## src/rtl/bitwise_pkg.sv

```systemverilog
// Shared types and helpers for the bitwise pipeline: opcode encoding and popcount.
package bitwise_pkg;

  typedef enum logic [2:0] {
    OP_AND     = 3'd0,
    OP_OR      = 3'd1,
    OP_XOR     = 3'd2,
    OP_ANDN    = 3'd3,
    OP_LOAD    = 3'd4,
    OP_ACC_AND = 3'd5,
    OP_ACC_OR  = 3'd6,
    OP_ACC_XOR = 3'd7
  } op_t;

  // Widest operand the popcount helper handles; callers zero-extend into it.
  localparam int unsigned POP_MAX_W = 256;

  function automatic int unsigned popcount(input logic [POP_MAX_W-1:0] v);
    int unsigned cnt;
    cnt = 0;
    for (int unsigned i = 0; i < POP_MAX_W; i++) begin
      cnt += 32'(v[i]);
    end
    return cnt;
  endfunction

endpackage

```

## src/rtl/bitwise_core.sv

```systemverilog
// Combinational datapath: opcode-selected result and accumulator next value.
module bitwise_core
  import bitwise_pkg::*;
#(
  parameter int unsigned WIDTH = 8
) (
  input  op_t              op,
  input  logic [WIDTH-1:0] a,
  input  logic [WIDTH-1:0] b,
  input  logic [WIDTH-1:0] acc,
  output logic [WIDTH-1:0] result,
  output logic [WIDTH-1:0] acc_next,
  output logic             acc_we
);

  always_comb begin
    result   = '0;
    acc_next = acc;
    acc_we   = 1'b0;
    case (op)
      OP_AND:     result = a & b;
      OP_OR:      result = a | b;
      OP_XOR:     result = a ^ b;
      OP_ANDN:    result = a & ~b;
      OP_LOAD:    begin acc_next = a;       acc_we = 1'b1; result = acc_next; end
      OP_ACC_AND: begin acc_next = acc & a; acc_we = 1'b1; result = acc_next; end
      OP_ACC_OR:  begin acc_next = acc | a; acc_we = 1'b1; result = acc_next; end
      OP_ACC_XOR: begin acc_next = acc ^ a; acc_we = 1'b1; result = acc_next; end
      default:    result = '0;
    endcase
  end

endmodule

```

## src/rtl/bitwise_pipe.sv

```systemverilog
// Registered bitwise logic unit with accumulator, result flags and a
// one-entry valid/ready output stage.
module bitwise_pipe
  import bitwise_pkg::*;
#(
  parameter int unsigned WIDTH = 8,
  parameter int unsigned CNT_W = $clog2(WIDTH + 1)
) (
  input  logic             clk,
  input  logic             rst,
  input  logic             in_valid,
  output logic             in_ready,
  input  op_t              in_op,
  input  logic [WIDTH-1:0] in_a,
  input  logic [WIDTH-1:0] in_b,
  output logic             out_valid,
  input  logic             out_ready,
  output logic [WIDTH-1:0] out_data,
  output logic             out_zero,
  output logic             out_parity,
  output logic [CNT_W-1:0] out_popcnt
);

  logic [WIDTH-1:0] acc;
  logic [WIDTH-1:0] result_c;
  logic [WIDTH-1:0] acc_next_c;
  logic             acc_we_c;
  logic             accept_c;

  bitwise_core #(.WIDTH(WIDTH)) u_core (
    .op       (in_op),
    .a        (in_a),
    .b        (in_b),
    .acc      (acc),
    .result   (result_c),
    .acc_next (acc_next_c),
    .acc_we   (acc_we_c)
  );

  // The output slot can take a new result when empty or draining this cycle.
  assign in_ready = !out_valid || out_ready;
  assign accept_c = in_valid && in_ready;

  // Output stage, flags and accumulator all move together on accept.
  always_ff @(posedge clk) begin
    if (rst) begin
      out_valid  <= 1'b0;
      out_data   <= '0;
      out_zero   <= 1'b0;
      out_parity <= 1'b0;
      out_popcnt <= '0;
      acc        <= '0;
    end else if (accept_c) begin
      out_valid  <= 1'b1;
      out_data   <= result_c;
      out_zero   <= (result_c == '0);
      out_parity <= ^result_c;
      out_popcnt <= CNT_W'(popcount(POP_MAX_W'(result_c)));
      if (acc_we_c) begin
        acc <= acc_next_c;
      end
    end else if (out_ready) begin
      out_valid <= 1'b0;
    end
  end

endmodule

```

## config.mk

```make
export PLATFORM = ihp-sg13g2
export DESIGN_NAME = bitwise_pipe
export DESIGN_NICKNAME = d
export VERILOG_FILES = /design/src/rtl/bitwise_pkg.sv /design/src/rtl/bitwise_core.sv /design/src/rtl/bitwise_pipe.sv
export SDC_FILE = /design/constraint.sdc
export NUM_CORES = 1
export LEC_CHECK = 0
export BUFFER_PORTS_ARGS = -buffer_cell sg13g2_buf_2
export CAP_MARGIN = 10
export CORE_UTILIZATION = 52
export CTS_CLUSTER_SIZE = 4
export DETAILED_ROUTE_END_ITERATION = 8
export GPL_ROUTABILITY_DRIVEN = 0
export GPL_TIMING_DRIVEN = 0
export PLACE_DENSITY = 0.78
export SLEW_MARGIN = 20
export SYNTH_ARGS = -nofsm -noshare
export SYNTH_HDL_FRONTEND = slang
export SYNTH_HIERARCHICAL = 1
export SYNTH_SLANG_ARGS = --single-unit
```

## constraint.sdc

```tcl
create_clock -name clk -period 1.73 [get_ports clk]
set_clock_uncertainty 0.05 [all_clocks]
set_input_delay 0 -clock clk [delete_from_list [all_inputs] [get_ports clk]]
set_output_delay 0 -clock clk [all_outputs]
set_load 0.02 [all_outputs]
```

==> out/results.tsv, run 1 <==
stage	metric	value	unit
outcome	outcome	complete, no violations	
power	comb_power_share	30.4	%
global_route	grt_pass1_vias	2194	
cells_and_area	stdcell_count	377	
power	p_switching	0.362	mW
yosys	synthCells	269	
power	power.total	1.39	mW
critical_path	startpoint_type	register	
power	pwr-share-clk	16.6	%
floorplanning	placementRows	21	
power	p_leak	147	nW
sta	drv_fanout	0	
floorplanning	dieHeight	117	um
cells_and_area	finalNetCount	400	
critical_path	cp_max_fo	4	
job	cap_violations	0	
yosys	netlist_area	0.00351	sq mm
sta	fmax	0.585	GHz
route	dr.pass1.iters	4	
sta	setup_viol	0	
sta	period_needed	1710	ps
floorplanning	dieArea	0.0137	sq mm
yosys	yosys-top-cells-area	dfrbpq_1 (31%), a21oi_1 (9.8%), o21ai_1 (9.6%), nand2_1 (8.3%), nor3_1 (4.7%)	
yosys	ys_ff_latch	22	
cells_and_area	area_delta_synth_final	27.6	%
floorplanning	design.core.area	0.00648	sq mm
placed_design	io_buffers	38	
route	via_per_inst	6.09	
route	antenna_left	0	
critical_path	critPathArrivalTime	1730	ps
power	intPower	1.03	mW
power	vdd_ir_drop_max	3.23	mV
cells_and_area	drive_gt1_share	21.0	%
power	seq_power_share	53.0	%
critical_path	crit_required	1750	ps
yosys	ys_types	33	
sta	post-route-period-util	98.9	%
route	routed-via-count	2295	
route	first_iter_violations	187	
floorplanning	floorplan.initialDensity	54.2	%
min_path	hp-start	out_ready	
route	wirelength	8.47	mm
yosys	synth_most_common_cell	nand2_1	
yosys	synth_top_area_share	30.7	%
sta	slew_viol_final	0	
sta	slew_headroom	83.8	%
clock_tree	clk-insertion-delay-late	190	ps
yosys	syn_avg_cell_area	13.1	sq um
global_route	grt_remaining_overflow	0	
critical_path	critPathLaunch	acc[0]	
critical_path	criticalPathCategory	register to register	
global_route	antenna_found_initial	0	
clock_tree	cts_buffer_depth	2	
power	swShare	26.0	%
clock_tree	cts_made_buffers	5	
yosys	synth_largest_area_cell	dfrbpq_1	
clock_tree	htreeDepth	2	
clock_tree	cts.clk_slew.worst_paths	50	ps
floorplanning	tapCellCount	0	
power	power_density	311	mW/mm^2
yosys	yosysSeqAreaShare	30.7	%
route	wire_per_inst	22.5	um
floorplanning	die_w	117	um
route	drc	0	
min_path	hold_class	input port to register	
sta	hold_viol	0	
sta	rsz0062_at_grt	yes	
cells_and_area	diodes	0	
yosys	yosys_warnings	4	
placed_design	dp_hpwl	6.31	mm
placed_design	dp.cells	340	
global_route	grt_pass1_wl	13.4	mm
clock_tree	cts_tree	built	
clock_tree	root_buffer	buf_4	
global_route	grt_max_degree	9	
floorplanning	io_pins	39	
yosys	ys.flop_type	dfrbpq_1	
critical_path	crit_path_end_kind	register	
global_route	grt_use_total	8.57	%
clock_tree	cts.sinks	22	
yosys	ys_top_cells_by_count	nand2_1 (40), a21oi_1 (38), o21ai_1 (37), dfrbpq_1 (22), nor3_1 (18)	
critical_path	r2r_start	acc[0]	
sta	worst_pin_slew	406	ps
cells in the final DEF, fill, tap and decap left out, types with 2 or more instances in the layout:
| cell | count |
|---|---|
| buf_2 | 52 |
| nand2_1 | 40 |
| a21oi_1 | 38 |
| o21ai_1 | 37 |
| buf_1 | 32 |
| tiehi | 22 |
| dfrbpq_1 | 20 |
| nor3_1 | 18 |
| inv_1 | 15 |
| and2_1 | 11 |
| buf_4 | 11 |
| a221oi_1 | 9 |
| a21o_1 | 8 |
| nor2_1 | 8 |
| nand3_1 | 8 |
| xnor2_1 | 7 |
| mux2_1 | 7 |
| buf_8 | 5 |
| or3_1 | 3 |
| nand4_1 | 3 |
| mux2_2 | 3 |
| nand3b_1 | 3 |
| nand2b_1 | 2 |
| dfrbpq_2 | 2 |
| dlygate4sd3_1 | 2 |
power groups by stage:
stage	sequential (mW)	combinational (mW)	clock, mW
2_1_floorplan	0.761	0.236	0
5_1_grt	0.741	0.462	0.256
4_1_cts	0.739	0.401	0.237
3_5_place_dp	0.748	0.366	0
3_3_place_gp	0.747	0.350	0
6_report	0.739	0.424	0.231
registers in the layout, summed over array words and instances, names as in the netlist:
register	count
acc	8
out_data	8
out_popcnt	4
out_valid	1
out_zero	1
area by class of cell:
type,count,area (sq um)
multi-input cells,214,2120
fillers,341,2000
flip-flops and latches,22,1080
repair buffers,80,728
plain buffers,17,214
tie cells,22,160
inverters,15,99.8
clock buffers,5,72.6
clock inverters,2,10.9
logic make-up (layout without fill, tap and decap cells):
kind of cell | after synthesis | in the layout | share of synthesized area (%)
buffers and inverters | 32 | 119 | 8.94
other | 1 | 22 | 0.207
AND/OR/NAND/NOR | 103 | 103 | 25.2
XOR/XNOR | 8 | 8 | 3.31
AO/OA/AOI/OAI | 93 | 93 | 26.3
multiplexers | 10 | 10 | 5.32
flip-flops | 22 | 22 | 30.7
path summary, 6_finish.rpt:
path | to | slack [ps] | depth (start not counted)
setup / recovery | out_popcnt[3] | 20 | 10
hold / removal | out_valid | 20 | 3
setup reg to reg | out_popcnt[3] | 20 | 10
hold reg to reg | out_data[1] | 250 | 2
through the flow:
stage	cell area [sq um]	setup TNS, ps	hold WS (ps)	utilization, %	setup slack (ps)
2_1_floorplan	3670	-11.7	53.3	-	-11.7
3_3_place_gp	4010	-1020	136	61.9	-301
3_5_place_dp	4100	-2790	138	63.2	-698
4_1_cts	4390	0	13.4	67.7	5.91
5_1_grt	4480	-360	30.0	69.2	-138
6_report	4480	0	19.4	69.2	19.3
layer usage:
layer | vias up | GRT usage (%) | routed length [um]
Metal4 | 4 | 0.0695 | 555
Metal5 | - | 0 | 8
Metal1 | 1153 | - | -
Metal3 | 122 | 13.1 | 3600
Metal2 | 1016 | 22.3 | 4310
worst max-delay path: stages, from the launching register on:
cell and delay [ps]:
dfrbpq_2 210, o21ai_1 70, a21o_1 120, a221oi_1 150, buf_2 120, xnor2_1 100, xnor2_1 150, mux2_2 230
or3_1 170, o21ai_1 100, nor2b_1 110
repair_timing:
item                                   CTS  global route
setup endpoints to repair                4             4
pin swaps                                7            11
endpoints found under the hold margin    3             0
hold buffers                             2             0
gates resized for setup                  5            10
setup buffers                           20             8
Power figures use the tool's default switching activity.
==> inputs of run 2 (changes only) <==
MAX_ROUTING_LAYER = Metal4   (was unset)
==> run 2 against run 1 <==
Against the previous run:
- highest routed layer is now Metal4
- combinational power about the same
- critical path type is now input port to register
- first-iteration DRC count down 7.5%
- global-route usage up 3.4 points
- routed wire length down 0.12%
- power about the same
- final cell count unchanged
- worst setup slack worse by 4.5 ps
- sequential power about the same
- via count down 0.92%
- final area unchanged
- maximum frequency down 0.26%
- register-to-register slack about the same
==> out/results.tsv, run 2 (synthesis gave the netlist of run 1 again) <==
stage	metric	value	unit	change
route	first_iter_violations	173		-7.5%
critical_path	max_stage_delay	170	ps	-60 ps
floorplanning	tapCellCount	0		unchanged
route	wirelength	8.46	mm	-0.12%
critical_path	crit_chain	buf_2, buf_8, buf_4, buf_2, buf_8, buf_4, buf_4, a221oi_1, buf_1, buf_2, or3_1, a21o_1, nand4_1, buf_2, o21ai_1, nor3_1, o21ai_1		
power	vdd_ir_drop_max	3.27	mV	+1.3%
route	drc	0		unchanged
critical_path	crit_path_end_kind	register		
cells_and_area	drive_gt1_share	21.0	%	unchanged
global_route	grt_pass1_wl	13.5	mm	+0.43%
critical_path	criticalPathCategory	input port to register		
power	power_density	311	mW/mm^2	about the same
cells_and_area	mostFrequentLayoutCells	buf_2 (52), nand2_1 (40), a21oi_1 (38)		
clock_tree	cts.clk_slew.worst_paths	40	ps	about the same
route	dr_wl_metal4	550	um	-0.90%
sta	rsz0062_at_grt	yes		
global_route	grt_use_total	12.0	%	+3.4 points
cells_and_area	fin_util	69.2	%	unchanged
cells_and_area	layout_commonest_cell	buf_2		
clock_tree	clk-insertion-delay-late	190	ps	about the same
cells_and_area	multi_input_area	0.00212	sq mm	unchanged
route	wl_metal3	3.66	mm	+1.7%
power	seq_power_share	53.0	%	about the same
route	via_per_inst	6.03		-0.92%
sta	hold_viol	0		unchanged
placed_design	dp_hpwl	6.31	mm	unchanged
cells_and_area	seq_area	0.00108	sq mm	unchanged
cells_and_area	fillCellCount	344		+0.88%
clock_tree	cts_buffer_depth	2		unchanged
floorplanning	design.core.area	0.00648	sq mm	unchanged
critical_path	r2r_slack	30	ps	about the same
route	dr.pass1.iters	4		unchanged
sta	slew_headroom	83.7	%	about the same
placed_design	io_buffers	38		unchanged
cells_and_area	finalNetCount	400		unchanged
critical_path	startpoint_type	input port		
cells_and_area	diodes	0		unchanged
floorplanning	die_w	117	um	unchanged
placed_design	placed_area	0.00410	sq mm	unchanged
sta	period_needed	1720	ps	+4.50 ps
route	routed-via-count	2274		-0.92%
min_path	hold_class	input port to register		
critical_path	crit_top_cell	buf_2		
clock_tree	root_buffer	buf_4		
sta	fmax	0.583	GHz	-0.26%
power	comb_power_share	30.5	%	about the same
sta	setup_viol	0		unchanged
cells_and_area	area_delta_synth_final	27.6	%	unchanged
route	wire_per_inst	22.4	um	-0.12%
sta	drv_fanout	0		unchanged
floorplanning	placementRows	21		unchanged
global_route	antenna_found_initial	0		unchanged
power	intPower	1.03	mW	about the same
sta	post-route-period-util	99.1	%	+0.26 points
power	p_leak	146	nW	-0.54%
clock_tree	cts_tree	built		
global_route	grt_remaining_overflow	0		unchanged
cells_and_area	top_regs	acc (8), out_data (8), out_popcnt (4)		
critical_path	crit_slowest_cell	a221oi_1		
route	antenna_left	0		unchanged
global_route	grt_pass1_vias	2203		+0.41%
power	pwr-share-clk	16.5	%	about the same
cells_and_area	final_area	0.00448	sq mm	unchanged
sta	slew_viol_final	0		unchanged
job	cap_violations	0		unchanged
route	metal2_length	4.25	mm	-1.3%
outcome	outcome	complete, no violations		
clock_tree	htreeDepth	2		unchanged
power	swShare	25.9	%	-0.077 points
clock_tree	cts_made_buffers	5		unchanged
critical_path	crit_required	1740	ps	about the same
critical_path	critPathArrivalTime	1730	ps	about the same
power	p_switching	0.361	mW	-0.40%
clock_tree	cts.sinks	22		unchanged
critical_path	cp_max_fo	8		+4
global_route	grt_max_degree	9		unchanged
floorplanning	dieHeight	117	um	unchanged
sta	worst_pin_slew	408	ps	+1.54 ps
floorplanning	dieArea	0.0137	sq mm	unchanged
floorplanning	io_pins	39		unchanged
floorplanning	floorplan.initialDensity	54.2	%	unchanged
run 2: final timing paths:
kind / endpoint / startpoint / cells past startpoint
min: out_valid / out_ready / 3
min reg2reg: out_data[1] / out_data[1] / 2
max: out_popcnt[2] / in_op[2] / 17
max reg2reg: out_popcnt[2] / acc[5] / 12
run 2: power groups by stage:
| stage | clock network [mW] | registers (mW) | logic, mW |
|---|---|---|---|
| CTS | 0.237 | 0.739 | 0.401 |
| finish | 0.229 | 0.739 | 0.425 |
| global placement | 0 | 0.747 | 0.350 |
| detailed placement | 0 | 0.748 | 0.366 |
| global route | 0.256 | 0.741 | 0.462 |
| floorplan | 0 | 0.761 | 0.236 |
run 2: final cells by class:
cell class                 count  share of cell area (%)
timing repair buffer          80                    16.2
sequential                    22                    24.1
buffer                        17                    4.78
clock inverter                 2                   0.243
clock buffer                   5                    1.62
tie                           22                    3.56
multi-input combinational    214                    47.2
inverter                      15                    2.23
run 2: worst max-delay path, delay by kind of cell:
family	cells	cell delay, ps
buffers and inverters	10	990
AO/OA/AOI/OAI	4	440
AND/OR/NAND/NOR	3	310
run 2: metrics by stage:
stage | worst slack [ps] | power [mW] | hold WS (ps) | TNS [ps] | instances
detailed placement | -698 | 1.11 | 138 | -2790 | 340
global route | -147 | 1.46 | 30.1 | -399 | 377
global placement | -301 | 1.10 | 136 | -1020 | 328
CTS | 5.91 | 1.38 | 13.4 | 0 | 369
finish | 14.8 | 1.39 | 19.2 | 0 | 377
floorplan | -11.7 | 0.997 | 53.3 | -11.7 | 290
run 2: routing by layer:
layer,up-vias,share of wire (%),global-route usage [%]
Metal2,994,50,22.3
Metal5,-,0,-
Metal4,0,6.5,0.0695
Metal1,1159,-,-
Metal3,121,43,13.1
run 2: timing repair:
action | in CTS | in global routing
endpoints found under the setup margin | 4 | 4
cloned | 0 | 0
hold buffers | 2 | 0
pin swaps | 7 | 11
resized for setup | 5 | 10
hold endpoints to repair | 3 | 0
setup buffers | 20 | 8
